## src/rtl/des_pkg.sv

```systemverilog
// des_pkg: DES key-schedule tables, widths and FSM state encoding.
package des_pkg;
  localparam int KEY_W = 64;
  localparam int CD_W = 56;
  localparam int SK_W = 48;
  localparam int HALF_W = 28;
  typedef enum logic {IDLE, GEN} state_t;
  localparam int PC1 [CD_W] = '{
    57, 49, 41, 33, 25, 17,  9,
     1, 58, 50, 42, 34, 26, 18,
    10,  2, 59, 51, 43, 35, 27,
    19, 11,  3, 60, 52, 44, 36,
    63, 55, 47, 39, 31, 23, 15,
     7, 62, 54, 46, 38, 30, 22,
    14,  6, 61, 53, 45, 37, 29,
    21, 13,  5, 28, 20, 12,  4};
  localparam int PC2 [SK_W] = '{
    14, 17, 11, 24,  1,  5,
     3, 28, 15,  6, 21, 10,
    23, 19, 12,  4, 26,  8,
    16,  7, 27, 20, 13,  2,
    41, 52, 31, 37, 47, 55,
    30, 40, 51, 45, 33, 48,
    44, 49, 39, 56, 34, 53,
    46, 42, 50, 36, 29, 32};
  localparam int SHIFTS [16] = '{1, 1, 2, 2, 2, 2, 2, 2, 1, 2, 2, 2, 2, 2, 2, 1};
  // Bit n in DES numbering (1 = MSB) lives at index [W+1-n].
  function automatic logic [CD_W:1] perm_pc1(input logic [KEY_W:1] k);
    perm_pc1 = '0;
    for (int i = 0; i < CD_W; i++) perm_pc1[CD_W - i] = k[KEY_W + 1 - PC1[i]];
  endfunction
  function automatic logic [HALF_W:1] rol(input logic [HALF_W:1] x, input logic two);
    return two ? {x[HALF_W-2:1], x[HALF_W:HALF_W-1]} : {x[HALF_W-1:1], x[HALF_W]};
  endfunction
endpackage

```

## src/rtl/des_key_schedule_if.sv

```systemverilog
// des_key_schedule_if: load request and subkey valid/ready stream of the key schedule.
interface des_key_schedule_if;
  import des_pkg::*;
  logic [KEY_W:1] key_in;
  logic load;
  logic decrypt;
  logic busy;
  logic [SK_W:1] subkey;
  logic subkey_valid;
  logic subkey_ready;
  logic [3:0] round;
  logic done;
  modport master (
    input key_in, load, decrypt, subkey_ready,
    output busy, subkey, subkey_valid, round, done
  );
  modport slave (
    output key_in, load, decrypt, subkey_ready,
    input busy, subkey, subkey_valid, round, done
  );
endinterface

```

## src/rtl/des_pc2.sv

```systemverilog
// des_pc2: DES permuted choice 2, 56-bit C||D to 48-bit round subkey.
module des_pc2
  import des_pkg::*;
(
  input  logic [CD_W:1] cd_i,
  output logic [SK_W:1] k_o
);
  always_comb begin
    k_o = '0;
    for (int i = 0; i < SK_W; i++) k_o[SK_W - i] = cd_i[CD_W + 1 - PC2[i]];
  end
endmodule

```

## src/rtl/des_key_schedule.sv

```systemverilog
// des_key_schedule: streams the 16 DES round subkeys over a valid/ready handshake.
// Define DES_KS_DECRYPT_EN to honour decrypt (K16..K1 order); otherwise encrypt order only.
module des_key_schedule
  import des_pkg::*;
(
  input logic clk,
  input logic rst,
  des_key_schedule_if.master bus
);
  state_t state_q, state_d;
  logic [HALF_W:1] c_q, c_d, d_q, d_d, ld_c, ld_d, nx_c, nx_d;
  logic [3:0] round_q, round_d;
  logic done_q, done_d;
  logic [CD_W:1] cd0;
  logic xfer, accept, last;
  assign cd0 = perm_pc1(bus.key_in);
  assign accept = state_q == IDLE && bus.load;
  assign xfer = state_q == GEN && bus.subkey_ready;
  assign last = round_q == 4'd15;
`ifdef DES_KS_DECRYPT_EN
  logic dec_q;
  function automatic logic [HALF_W:1] ror(input logic [HALF_W:1] x, input logic two);
    return two ? {x[2:1], x[HALF_W:3]} : {x[1], x[HALF_W:2]};
  endfunction
  // Decrypt starts from the unrotated halves: 28 total left shifts is the identity.
  assign ld_c = bus.decrypt ? cd0[CD_W:HALF_W+1] : rol(cd0[CD_W:HALF_W+1], SHIFTS[0] == 2);
  assign ld_d = bus.decrypt ? cd0[HALF_W:1] : rol(cd0[HALF_W:1], SHIFTS[0] == 2);
  assign nx_c = dec_q ? ror(c_q, SHIFTS[4'd15 - round_q] == 2) : rol(c_q, SHIFTS[round_q + 4'd1] == 2);
  assign nx_d = dec_q ? ror(d_q, SHIFTS[4'd15 - round_q] == 2) : rol(d_q, SHIFTS[round_q + 4'd1] == 2);
  always_ff @(posedge clk or posedge rst)
    if (rst) dec_q <= 1'b0;
    else if (accept) dec_q <= bus.decrypt;
`else
  assign ld_c = rol(cd0[CD_W:HALF_W+1], SHIFTS[0] == 2);
  assign ld_d = rol(cd0[HALF_W:1], SHIFTS[0] == 2);
  assign nx_c = rol(c_q, SHIFTS[round_q + 4'd1] == 2);
  assign nx_d = rol(d_q, SHIFTS[round_q + 4'd1] == 2);
`endif
  always_comb begin
    state_d = state_q;
    c_d = c_q;
    d_d = d_q;
    round_d = round_q;
    done_d = xfer && last;
    if (accept) begin
      state_d = GEN;
      c_d = ld_c;
      d_d = ld_d;
      round_d = '0;
    end else if (xfer) begin
      state_d = last ? IDLE : GEN;
      c_d = last ? c_q : nx_c;
      d_d = last ? d_q : nx_d;
      round_d = last ? round_q : round_q + 4'd1;
    end
  end
  always_ff @(posedge clk or posedge rst)
    if (rst) begin
      state_q <= IDLE;
      c_q <= '0;
      d_q <= '0;
      round_q <= '0;
      done_q <= 1'b0;
    end else begin
      state_q <= state_d;
      c_q <= c_d;
      d_q <= d_d;
      round_q <= round_d;
      done_q <= done_d;
    end
  assign bus.busy = state_q == GEN;
  assign bus.subkey_valid = state_q == GEN;
  assign bus.round = round_q;
  assign bus.done = done_q;
  des_pc2 u_pc2 (.cd_i({c_q, d_q}), .k_o(bus.subkey));
endmodule

```

## src/flat_wrapper.sv

```systemverilog
// flat-port wrapper written by rule: the top's interface ports become plain ports
module des_key_schedule_flat import des_pkg::*;
  (clk, rst, bus_key_in, bus_load, bus_decrypt, bus_subkey_ready, bus_busy, bus_subkey, bus_subkey_valid, bus_round, bus_done);
  des_key_schedule_if bus_i ();
  input logic clk;
  input logic rst;
  input wire logic [$bits(bus_i.key_in)-1:0] bus_key_in;
  input wire logic [$bits(bus_i.load)-1:0] bus_load;
  input wire logic [$bits(bus_i.decrypt)-1:0] bus_decrypt;
  input wire logic [$bits(bus_i.subkey_ready)-1:0] bus_subkey_ready;
  output wire logic [$bits(bus_i.busy)-1:0] bus_busy;
  output wire logic [$bits(bus_i.subkey)-1:0] bus_subkey;
  output wire logic [$bits(bus_i.subkey_valid)-1:0] bus_subkey_valid;
  output wire logic [$bits(bus_i.round)-1:0] bus_round;
  output wire logic [$bits(bus_i.done)-1:0] bus_done;
  assign bus_i.key_in = bus_key_in;
  assign bus_i.load = bus_load;
  assign bus_i.decrypt = bus_decrypt;
  assign bus_i.subkey_ready = bus_subkey_ready;
  assign bus_busy = bus_i.busy;
  assign bus_subkey = bus_i.subkey;
  assign bus_subkey_valid = bus_i.subkey_valid;
  assign bus_round = bus_i.round;
  assign bus_done = bus_i.done;
  des_key_schedule u_core (.clk(clk), .rst(rst), .bus(bus_i));
endmodule
```

## config.mk

```make
export PLATFORM = asap7
export DESIGN_NAME = des_key_schedule_flat
export DESIGN_NICKNAME = d
export VERILOG_FILES = /design/src/rtl/des_pkg.sv /design/src/rtl/des_key_schedule_if.sv /design/src/rtl/des_pc2.sv /design/src/rtl/des_key_schedule.sv /design/src/flat_wrapper.sv
export SDC_FILE = /design/constraint.sdc
export NUM_CORES = 1
export LEC_CHECK = 0
export ABC_AREA = 1
export BUFFER_PORTS_ARGS = -buffer_cell BUFx2_ASAP7_75t_R
export CAP_MARGIN = 5
export CORE_MARGIN = 1.2
export CORE_UTILIZATION = 62
export CORNER = WC
export CTS_CLUSTER_DIAMETER = 15
export DETAILED_ROUTE_END_ITERATION = 10
export PLACE_DENSITY_LB_ADDON = 0.25
export SLEW_MARGIN = 25
export SYNTH_ARGS = -nofsm -noshare
export SYNTH_HDL_FRONTEND = slang
export SYNTH_SLANG_ARGS = --single-unit
```

## constraint.sdc

```tcl
# times in ps, capacitances in fF
create_clock -name clk -period 784 [get_ports clk]
set_input_delay 39.2 -clock clk [delete_from_list [all_inputs] [get_ports clk]]
set_output_delay 39.2 -clock clk [all_outputs]
set_load 0.5 [all_outputs]
```

[Yosys cells after proc, flatten, opt, wreduce, memory -nomap -nowiden]
Memories as Yosys holds them, arrays and structs flattened.
Cells that the tools add are included.
Operators by class
  bitwise operators: 2
  mux-type cells: 16
  magnitude comparators: 1
  $add $sub $neg: 1
  reductions and logical operators: 5
  equality and inequality tests: 3
Operators by type and width (number)
  $mux 28: 8
  $mux 32: 2
  $eq 32x3->1 const B: 1
  $mux 4: 3
  $ge 5x5->1 const B: 1
  $not 4->5: 1
  $add 4x1->4 const B: 1
  $eq 4x4->1 const B: 1
  $logic_and 1x1->1: 3
  $mux 1: 3
  $ne 2x1->1 const B: 1
  $reduce_and 2->1: 1
  $reduce_bool 2->1: 1
  $not 1->1: 1
Storage, ports and cells
  bits in read-only memories: 512
  output and inout bits: 55
  memories: 1
  register bits: 62
Memories
  (name not given): depth 16, width 32, rd ports 1, clocked after Yosys merged registers in 0, wr ports 0, RTL line des_key_schedule.sv:36  | assign nx_c = rol(c_q, SHIFTS[round_q + 4'd1] == 2);

[Longest topological paths before layout]
Gate-level depths: netlist of run 1.
  depth after elaboration: 10
  gate-level depth with buffers: 8
  gate-level depth less buffers: 6

[Cells and area by module]
From an unflattened synthesis of run 1, not the netlist that was laid out.
Unflattened totals
  cell total of the unflattened synthesis: 655
  area total of the unflattened synthesis: 84.010 µm²
Modules (own cells, without submodules)
  des_key_schedule: area each 80.511 µm², cells each 607, instances 1
  des_pc2: area each 3.499 µm², cells each 48, instances 1

[Least setup slack after synthesis of run 1]
No wires, ideal clock.
  path type: reg-to-reg
  start point: reg u_core.state_q, in the netlist u_core.bus.busy
  end point: reg u_core.c_q[21] (netlist bit)
  library setup time: 37.1 ps
  path buffers: 3
  slack: 394.7 ps
  arrival time: 352.2 ps
  cell stages (with the launch flop): 8
  period minus slack after synthesis: 389.3 ps
  cells stage by stage: DFFASRHQNx1 -> AND2x2 -> BUFx2 -> AOI21x1 -> BUFx3 -> BUFx6f -> NAND2x1 -> OAI21x1
On the way
  longest elaborated chain between the ends: 4
  elaborated cells on any way between the ends: 7
Ends and longest elaborated chain
  from (decl): RTL line des_key_schedule.sv:10  | state_t state_q, state_d;
  from (signal assigned): RTL line des_key_schedule.sv:65  | state_q <= state_d;
  $not 1->1: RTL line des_key_schedule.sv:17  | assign accept = state_q == IDLE && bus.load;
  $logic_and 1x1->1: RTL line des_key_schedule.sv:17
  $ne 2x1->1 (no source line) / $reduce_bool 2->1 (equally long branches)
  $reduce_and 2->1 (no source line)
  to (signal assigned): RTL line des_key_schedule.sv:60  | c_q <= '0;
  to (signal assigned): RTL line des_key_schedule.sv:66  | c_q <= c_d;
  to (decl): RTL line des_key_schedule.sv:11  | logic [HALF_W:1] c_q, c_d, d_q, d_d, ld_c, ld_d, nx_c, nx_d;
Parallel ways exist; a longest one is shown, timed or not.
A chain may end at the register's enable or synchronous reset.

[Worst setup path after layout of run 1]
  start point: reg u_core.round_q[1], in the netlist u_core.bus.round[1]
  end point: reg u_core.d_q[8] (netlist bit)
On the way
  longest elaborated chain between the ends: 10
  elaborated cells on any way between the ends: 14
Ends and longest elaborated chain
  from (decl): RTL line des_key_schedule.sv:12  | logic [3:0] round_q, round_d;
  from (signal assigned): RTL line des_key_schedule.sv:68  | round_q <= round_d;
  $add 4x1->4: RTL line des_key_schedule.sv:37  | assign nx_d = rol(d_q, SHIFTS[round_q + 4'd1] == 2);
  $not 4->5 (implied by the code): RTL line des_key_schedule.sv:37
  $mem_v2 16x32 / $ge 5x5->1 (equally long branches)
  $mux 32 (2 in a row)
  $eq 32x3->1
  $mux 28: RTL line des_pkg.sv:33  | return two ? {x[HALF_W-2:1], x[HALF_W:HALF_W-1]} : {x[HALF_W-1:1], x[HALF_W]};
  $mux 28: RTL line des_key_schedule.sv:53  | d_d = last ? d_q : nx_d;
  $mux 28: RTL line des_key_schedule.sv:50  | end else if (xfer) begin
  $mux 28: RTL line des_key_schedule.sv:45  | if (accept) begin
  to (signal assigned): RTL line des_key_schedule.sv:61  | d_q <= '0;
  to (signal assigned): RTL line des_key_schedule.sv:67  | d_q <= d_d;
  to (decl): RTL line des_key_schedule.sv:11
Parallel ways exist; a longest one is shown, timed or not. The select of a mux whose other input is x is not followed.

==> flow_summary.toml, run 1 <==
[cts]
clock-root-buffer = "BUFx4"
htree_levels = 3
cts_resized = 0
cts_setup_buffers = 0
cts.sinks = 62
ctsHoldBuffers = 13
cts_buffers = 9
cts_tree = "built"
clock_latency_ps = 91
cts_buffer_depth = 2
clk_pin_slew_ps = 34

[critical_path]
r2r_setup_slack_ps = 261
cpPeakStageDelay_ps = 139
worstRegToRegCells = 6
critPathSlowestCell = "DFFASRHQNx1"
crit_type = "reg2reg"
crit-reg2reg-launch = "u_core.bus.round[1]"
crit_fanout = 25
cp_common_cell = "OAI21x1"
cp-end-kind = "register"
arrival_ps = 580
worstSetupStartpointType = "register"
critical_path_buf_inv_count = 1
worstPathCellList = "NAND2x1 -> NOR2x2 -> BUFx3 -> OAI21x1 -> AOI21x1 -> OAI21x1"
cp.required_ps = 841
reg2reg_to = "u_core.d_q[8]"
crit_family = "simple AND/OR/NAND/NOR gates"

[global_routing]
gr-usage-all-layers_pct = 10.5
first_global_vias = 5625
grt_overflow = 0
grt_max_degree = 53
grt_pass1_wl_um = 2680

[die]
die_y_um = 13.8
design.core.area_um2 = 126
fp.dieW_um = 13.8
initial_core_util_pct = 64.4
dieArea_um2 = 191
io_pins = 124
rows = 41

[timing]
slew_viol_final = 0
finalCritPeriodShare_pct = 66.7
worstMarginPinSlew_ps = 235
setup_violations = 0
fin_skew_ps = 6.34
min_period_ps = 523
fmax_ghz = 1.91
finalWorstSetupSlack_ps = 261
hold_ws_ps = 1.90
final_hold_viol_count = 0
fin_tns_setup_ps = 0
rsz0062_at_grt = "no"
slew_headroom_pct = 26.7

[routing]
drcViolationCount = 0
drt_pass1_iterations = 3
drtIter0Drc = 137
vias = 5811
ant_nets = 0
wl_per_cell_um = 1.90
via_per_inst = 6.78
routed_wl_um = 1630

[synth]
syn-instance-count = 639
yosys_warnings = 1
synth_top_cell_area_share_pct = 29.1
ys_ff_latch = 62
synth_area_um2 = 80.9
synth_seq_area_share_pct = 29.1
synth_top_area_cell = "DFFASRHQNx1"
avgSynthCellArea_um2 = 0.127
yosysUniqueCellTypes = 23
synth_area_leaders = "DFFASRHQNx1, OAI21x1, AOI21x1, NAND3x1, BUFx2"

[cells_and_area]
post-route-util_pct = 73.6
area.sequential_um2 = 23.5
final_nets = 839
drive_gt1_share_pct = 31.0
n_antenna_cell = 0
area_growth_pct = 14.1
fin_area_um2 = 92.3
nFillCells = 648
multi_input_area_um2 = 46.0

[placement]
dp_slack_ps = 269
hpwl_um = 1160
placedInstanceArea_um2 = 87.9
port_buffers = 114
gp_congestion = 0.519

[power]
leakage_nw = 870
max-vdd-ir-drop_mv = 4.25
power_density_nw_per_um2 = 7350

[status]
outcome = "complete, no violations"

[min_path]
hold_path_class = "in2async"

[job]
drv_cap = 0
-- power breakdown --
| part | internal, W | switching (W) |
|---|---|---|
| clock network | 0.0000297 | 0.0000285 |
| registers | 0.000127 | 0.0000480 |
| logic | 0.000185 | 0.000259 |
| total | 0.000342 | 0.000335 |
-- worst register-to-register path: cells and delay by family (launching register included) --
| kind | cells | stage delay, ps |
|---|---|---|
| compound gates | 3 | 101 |
| simple gates | 2 | 141 |
| flops | 1 | 139 |
| buf+inv | 1 | 109 |
-- synth_stat cells --
library cell and n:
AND2x2 5, AND3x1 13, AO21x1 4, AOI21x1 69, BUFx2 79, BUFx3 4, BUFx4 2, BUFx4f 6
BUFx6f 9, DFFASRHQNx1 62, INVx1 62, INVx2 3, INVx3 2, NAND2x1 60, NAND2x2 3, NAND3x1 45
NAND3x2 1, NOR2x1 13, NOR2x2 2, OAI21x1 147, OR2x2 45, TIEHIx1 1, XOR2x2 2
-- registers in the layout, summed over array words and instances (netlist names) --
name	flops
u_core.bus.round	4
u_core.c_q	28
u_core.bus.done	1
u_core.bus.busy	1
u_core.d_q	28
-- cells by family after synthesis --
logic type,synth area share (%)
AO/OA/AOI/OAI,31.6
XOR/XNOR,0.396
buffers and inverters,14.0
flip-flops,29.1
other,0.0541
AND/OR/NAND/NOR,24.9
-- routing by layer --
metal / part of all wire (%) / routed length (um) / global-route usage [%] / up-vias
M7: 0 / 0 / 0 / -
M6: 0 / 0 / 0 / 0
M5: 3.5 / 57 / 3.09 / 0
M4: 9.8 / 160 / 3.10 / 64
M3: 52 / 848 / 22.6 / 345
M2: 34 / 559 / 22.2 / 3172
M1: - / - / - / 2230
-- worst max-delay path by stage --
stage	depth (start not counted)	slack [ps]	end	from
floorplan	7	395	u_core.c_q[21]	u_core.bus.busy
CTS	6	264	u_core.d_q[8]	u_core.bus.round[1]
global placement	6	268	u_core.d_q[13]	u_core.bus.round[1]
finish	6	261	u_core.d_q[8]	u_core.bus.round[1]
detailed placement	6	269	u_core.d_q[8]	u_core.bus.round[1]
global route	6	244	u_core.d_q[9]	u_core.bus.round[0]
-- stage by stage --
step	cells	total power (W)
3_3_place_gp	809	0.000608
2_1_floorplan	700	0.000576
3_5_place_dp	813	0.000618
6_report	857	0.000678
5_1_grt	857	0.000710
4_1_cts	842	0.000677
-- placed cells by master (no fill, tap or decap), drive strengths merged --
cell type  instances
BUF              171
OAI21            147
INV               71
AOI21             69
NAND2             63
DFFASRHQN         62
TIEHI             62
NAND3             46
OR2               45
NOR2              15
AND3              13
AND2               5
AO21               4
XOR2               2
-- final cells by class --
| type | instances | share of cell area (%) |
|---|---|---|
| timing repair buffer | 159 | 13.9 |
| tie | 62 | 2.94 |
| clock buffer | 12 | 1.63 |
| inverter | 67 | 3.33 |
| tap | 82 | 2.59 |
| multi-input combinational | 409 | 49.8 |
| sequential | 62 | 25.5 |
| clock inverter | 4 | 0.347 |
Power figures use the tool's default switching activity.
==> run 2: changes to the inputs <==
--- a/config.mk
+++ b/config.mk
@@ -9,7 +9,7 @@
 export BUFFER_PORTS_ARGS = -buffer_cell BUFx2_ASAP7_75t_R
 export CAP_MARGIN = 5
 export CORE_MARGIN = 1.2
-export CORE_UTILIZATION = 62
+export CORE_UTILIZATION = 57
 export CORNER = WC
 export CTS_CLUSTER_DIAMETER = 15
 export DETAILED_ROUTE_END_ITERATION = 10
==> constraint.sdc (replaced) <==
# times in ps, capacitances in fF
create_clock -name clk -period 500 [get_ports clk]
set_input_delay 25 -clock clk [delete_from_list [all_inputs] [get_ports clk]]
set_output_delay 25 -clock clk [all_outputs]
set_load 0.5 [all_outputs]
==> flow_summary.toml, run 2 (synthesis results as in run 1) <==
[die]
initial_core_util_pct = 58.9
dieArea_um2 = 205
io_pins = 124
fp.dieW_um = 14.3
design.core.area_um2 = 137
die_y_um = 14.3
rows = 43

[power]
p_total_w = 0.00106
power_density_nw_per_um2 = 11200
max-vdd-ir-drop_mv = 5.78
leakage_nw = 901

[timing]
fmax_ghz = 2.18
rsz0062_at_grt = "no"
min_period_ps = 459
setup_violations = 0
final_hold_viol_count = 0
worstMarginPinSlew_ps = 223
finalCritPeriodShare_pct = 91.9
fin_tns_setup_ps = 0
slew_viol_final = 0
slew_headroom_pct = 30.3
fin_skew_ps = 7.30

[min_path]
hold_path_class = "in2reg"
worstHoldStart = "bus_key_in[62]"
whs_endpoint = "u_core.c_q[14]"
worstHoldPathCells = 5

[critical_path]
cp_common_cell = "OAI21x1"
worstPathCellList = "NOR2x2 -> NAND2x2 -> INVx3 -> BUFx6f -> OAI21x1 -> AOI21x1 -> OAI21x1"
arrival_ps = 517
worstSetupStartpointType = "register"
cpPeakStageDelay_ps = 132
r2r_setup_slack_ps = 41
cp-end-kind = "register"
cp.required_ps = 558
reg2reg_to = "u_core.d_q[8]"
crit-reg2reg-launch = "u_core.bus.round[1]"
worstRegToRegCells = 7
crit_type = "reg2reg"
crit_fanout = 22
critPathSlowestCell = "DFFASRHQNx1"

[cts]
clk_pin_slew_ps = 33
ctsHoldBuffers = 59
clock_latency_ps = 93
clock-root-buffer = "BUFx4"
cts_buffer_depth = 2
cts.sinks = 62
cts_tree = "built"
cts_buffers = 9
cts_setup_buffers = 0
htree_levels = 3
cts_resized = 0

[cells_and_area]
layout_commonest_cell = "BUFx2"
drive_gt1_share_pct = 34.0
area_growth_pct = 17.2
nFillCells = 728
layout_common_cells = "BUFx2, OAI21x1, AOI21x1, DFFASRHQNx1, TIEHIx1"
n_antenna_cell = 0
final_nets = 875

[job]
drv_cap = 0

[global_routing]
first_global_vias = 5821
gr-usage-all-layers_pct = 10.2
grt_overflow = 0
grt_pass1_wl_um = 2770
grt_max_degree = 52

[routing]
drcViolationCount = 0
routed_wl_um = 1660
vias = 6018
ant_nets = 0
drt_pass1_iterations = 4
via_per_inst = 6.71
drtIter0Drc = 138
wl_per_cell_um = 1.85

[placement]
port_buffers = 114
gp_congestion = 0.555
hpwl_um = 1180

[status]
outcome = "complete, no violations"
==> run 2: cell count changes in the layout (fill, tap and decap cells not counted), sizes merged <==
cell / change
BUF: +40
INV: -4
==> run 2: critical path, delay by kind of cell, from the launching register on <==
kind,cells,cell delay (ps)
AOI/OAI and AO/OA,3,78
DFF,1,132
and+or+nand+nor,2,119
buffers and inverters,2,90
==> run 2: final cells by class <==
cell class	count	area [um^2]	share of cell area, %
tap	86	2.51	2.64
clock buffer	16	1.66	1.75
sequential	62	23.5	24.8
tie	62	2.71	2.86
multi-input combinational	409	46.0	48.5
inverter	67	3.08	3.24
timing repair buffer	195	15.4	16.2
==> run 2: power by group <==
part	switching [W]	internal, W
Sequential	0.0000771	0.000200
Clock	0.0000399	0.0000445
Combinational	0.000405	0.000292
Total	0.000522	0.000537
==> run 2: worst max path at each step <==
stage,startpoint,to,slack [ps]
2_1_floorplan,u_core.bus.busy,u_core.c_q[21],111
3_3_place_gp,u_core.bus.round[1],u_core.d_q[10],51
3_5_place_dp,u_core.bus.round[1],u_core.d_q[8],43
4_1_cts,u_core.bus.round[1],u_core.d_q[8],39
5_1_grt,u_core.bus.round[1],u_core.d_q[8],18
6_report,u_core.bus.round[1],u_core.d_q[8],41
==> run 2: layer usage <==
layer | vias up | wire, um | GRT usage (%)
M6 | 0 | 0 | 0
M4 | 70 | 143 | 2.55
M7 | - | 0 | 0
M2 | 3297 | 613 | 22.9
M1 | 2302 | - | -
M3 | 349 | 830 | 20.3
M5 | 0 | 75 | 3.83
==> run 2: stage by stage <==
stage / utilization, % / hold slack [ps] / instances / area [um^2] / setup WS, ps
2_1_floorplan: - / 43.7 / 700 / 83.6 / 111
3_3_place_gp: 64.3 / 78.4 / 819 / 88.3 / 50.7
3_5_place_dp: 64.7 / 79.3 / 821 / 88.8 / 43.2
4_1_cts: 69.0 / 0.309 / 896 / 94.8 / 38.9
5_1_grt: 69.1 / 0.594 / 897 / 94.8 / 17.6
6_report: 69.1 / 3.53 / 897 / 94.8 / 40.7
==> run 3: changes to the inputs <==
--- a/config.mk
+++ b/config.mk
@@ -8,6 +8,7 @@
 export ABC_AREA = 1
 export BUFFER_PORTS_ARGS = -buffer_cell BUFx2_ASAP7_75t_R
 export CAP_MARGIN = 5
+export CORE_ASPECT_RATIO = 1.2
 export CORE_MARGIN = 1.2
 export CORE_UTILIZATION = 57
 export CORNER = WC
==> flow_summary.toml, run 3 (synthesis results as in run 1) <==
[cells_and_area]
drive_gt1_share_pct = 34.1
layout_common_cells = "BUFx2, OAI21x1, AOI21x1, DFFASRHQNx1, TIEHIx1"
final_nets = 876
area_growth_pct = 17.9
nFillCells = 719
post-route-util_pct = 69.6
layout_commonest_cell = "BUFx2"
n_antenna_cell = 0

[timing]
min_period_ps = 452
fin_skew_ps = 5.18
fin_tns_setup_ps = 0
slew_viol_final = 0
final_hold_viol_count = 0
rsz0062_at_grt = "no"
setup_violations = 0
finalCritPeriodShare_pct = 90.3
slew_headroom_pct = 33.6
fmax_ghz = 2.21
worstMarginPinSlew_ps = 213

[routing]
drcViolationCount = 0
m2_length_um = 583
ant_nets = 0
drtIter0Drc = 112
wl_m4_um = 152
via_per_inst = 6.69
wl_per_cell_um = 1.83
drt_pass1_iterations = 3
routed_wl_um = 1660
wl_m3_um = 860
vias = 6057

[cts]
cts_tree = "built"
clock-root-buffer = "BUFx4"
htree_levels = 3
cts_buffers = 9
cts_resized = 0
cts_buffer_depth = 2
clk_pin_slew_ps = 32
clock_latency_ps = 90
cts.sinks = 62

[power]
power_switching_w = 0.000523
p_seq_share_pct = 25.8
clkPwrFrac_pct = 9.9
power.internal_w = 0.000552
combPwrFrac_pct = 64.2
max-vdd-ir-drop_mv = 5.79
p_sw_share_pct = 48.6
power_density_nw_per_um2 = 11300
leakage_nw = 904

[global_routing]
grt_pass1_wl_um = 2710
grt_max_degree = 70
grt_overflow = 0
gr-usage-all-layers_pct = 9.86
first_global_vias = 5712

[die]
initial_core_util_pct = 59.0
fp.dieW_um = 13.3
design.core.area_um2 = 137
io_pins = 124
die_y_um = 15.5
rows = 47
dieArea_um2 = 205

[critical_path]
arrival_ps = 510
cp_common_cell = "OAI21x1"
r2r_setup_slack_ps = 48
critPathSlowestCell = "DFFASRHQNx1"
crit_type = "reg2reg"
cp-end-kind = "register"
worstPathCellList = "NOR2x2 -> AND2x2 -> AOI21x1 -> BUFx5 -> OAI21x1 -> OAI21x1"
crit_fanout = 34
worstSetupStartpointType = "register"
cpPeakStageDelay_ps = 136
cp.required_ps = 559

[status]
outcome = "complete, no violations"

[placement]
hpwl_um = 1160
gp_congestion = 0.538
port_buffers = 114

[job]
drv_cap = 0

[min_path]
hold_path_class = "in2reg"
==> run 3: changes by cell type in the layout (fill, tap and decap cells not counted), sizes merged <==
cell | before | now
BUF | 211 | 212
==> run 3: critical path, delay by kind of cell, from the launching register on <==
family                 cells  cell delay, ps
flip-flops                 1             136
AND/OR/NAND/NOR            2             102
AO/OA/AOI/OAI              3              85
buffers and inverters      1              77
==> run 3: power by group through the flow <==
stage                     Clock, W  Combinational (W)  Sequential [W]
after floorplan                  0           0.000636        0.000267
after global placement           0           0.000678        0.000278
after detailed placement         0           0.000686        0.000281
after CTS                 0.000107           0.000693        0.000278
after global routing      0.000112           0.000732        0.000283
final                     0.000107           0.000691        0.000278
==> run 3: layout make-up <==
class	instances	area (um^2)	area share, %
timing repair buffer	196	15.2	15.9
clock buffer	16	2.19	2.29
tap	94	2.74	2.87
tie	62	2.71	2.84
inverter	67	3.08	3.22
sequential	62	23.5	24.6
multi-input combinational	409	46.0	48.2
==> run 3: worst paths after layout <==
kind	startpoint	to	depth (start not counted)
max	u_core.bus.round[1]	u_core.d_q[14]	6
min	bus_key_in[21]	u_core.c_q[11]	5
max reg2reg	u_core.bus.round[1]	u_core.d_q[14]	6
min reg2reg	u_core.bus.round[2]	u_core.bus.round[2]	1
max in group asynchronous	rst	u_core.d_q[7]	4
min in group asynchronous	rst	u_core.d_q[16]	3
==> run 3: stage by stage <==
stage	cells	power, W	area [um^2]	worst slack [ps]	hold slack (ps)
after floorplan	700	0.000903	83.6	111	43.7
after global placement	829	0.000956	88.3	61.4	78.9
after detailed placement	829	0.000966	88.3	53.4	79.0
after CTS	903	0.00108	94.7	47.9	0.514
after global routing	906	0.00113	95.4	33.0	2.02
final	906	0.00108	95.4	48.5	6.01
==> run 3: per-layer routing <==
metal / track usage (%) / share of wire (%) / vias up
M1: - / - / 2304
M2: 21.5 / 35 / 3354
M3: 20.6 / 52 / 333
M4: 2.51 / 9.2 / 66
M5: 3.19 / 3.6 / 0
M6: 0 / 0 / 0
M7: 0 / 0 / -
==> run 3: what timing repair did <==
item,CTS,global route
setup buffers,0,0
hold buffers,58,1
hold endpoints to repair,101,1
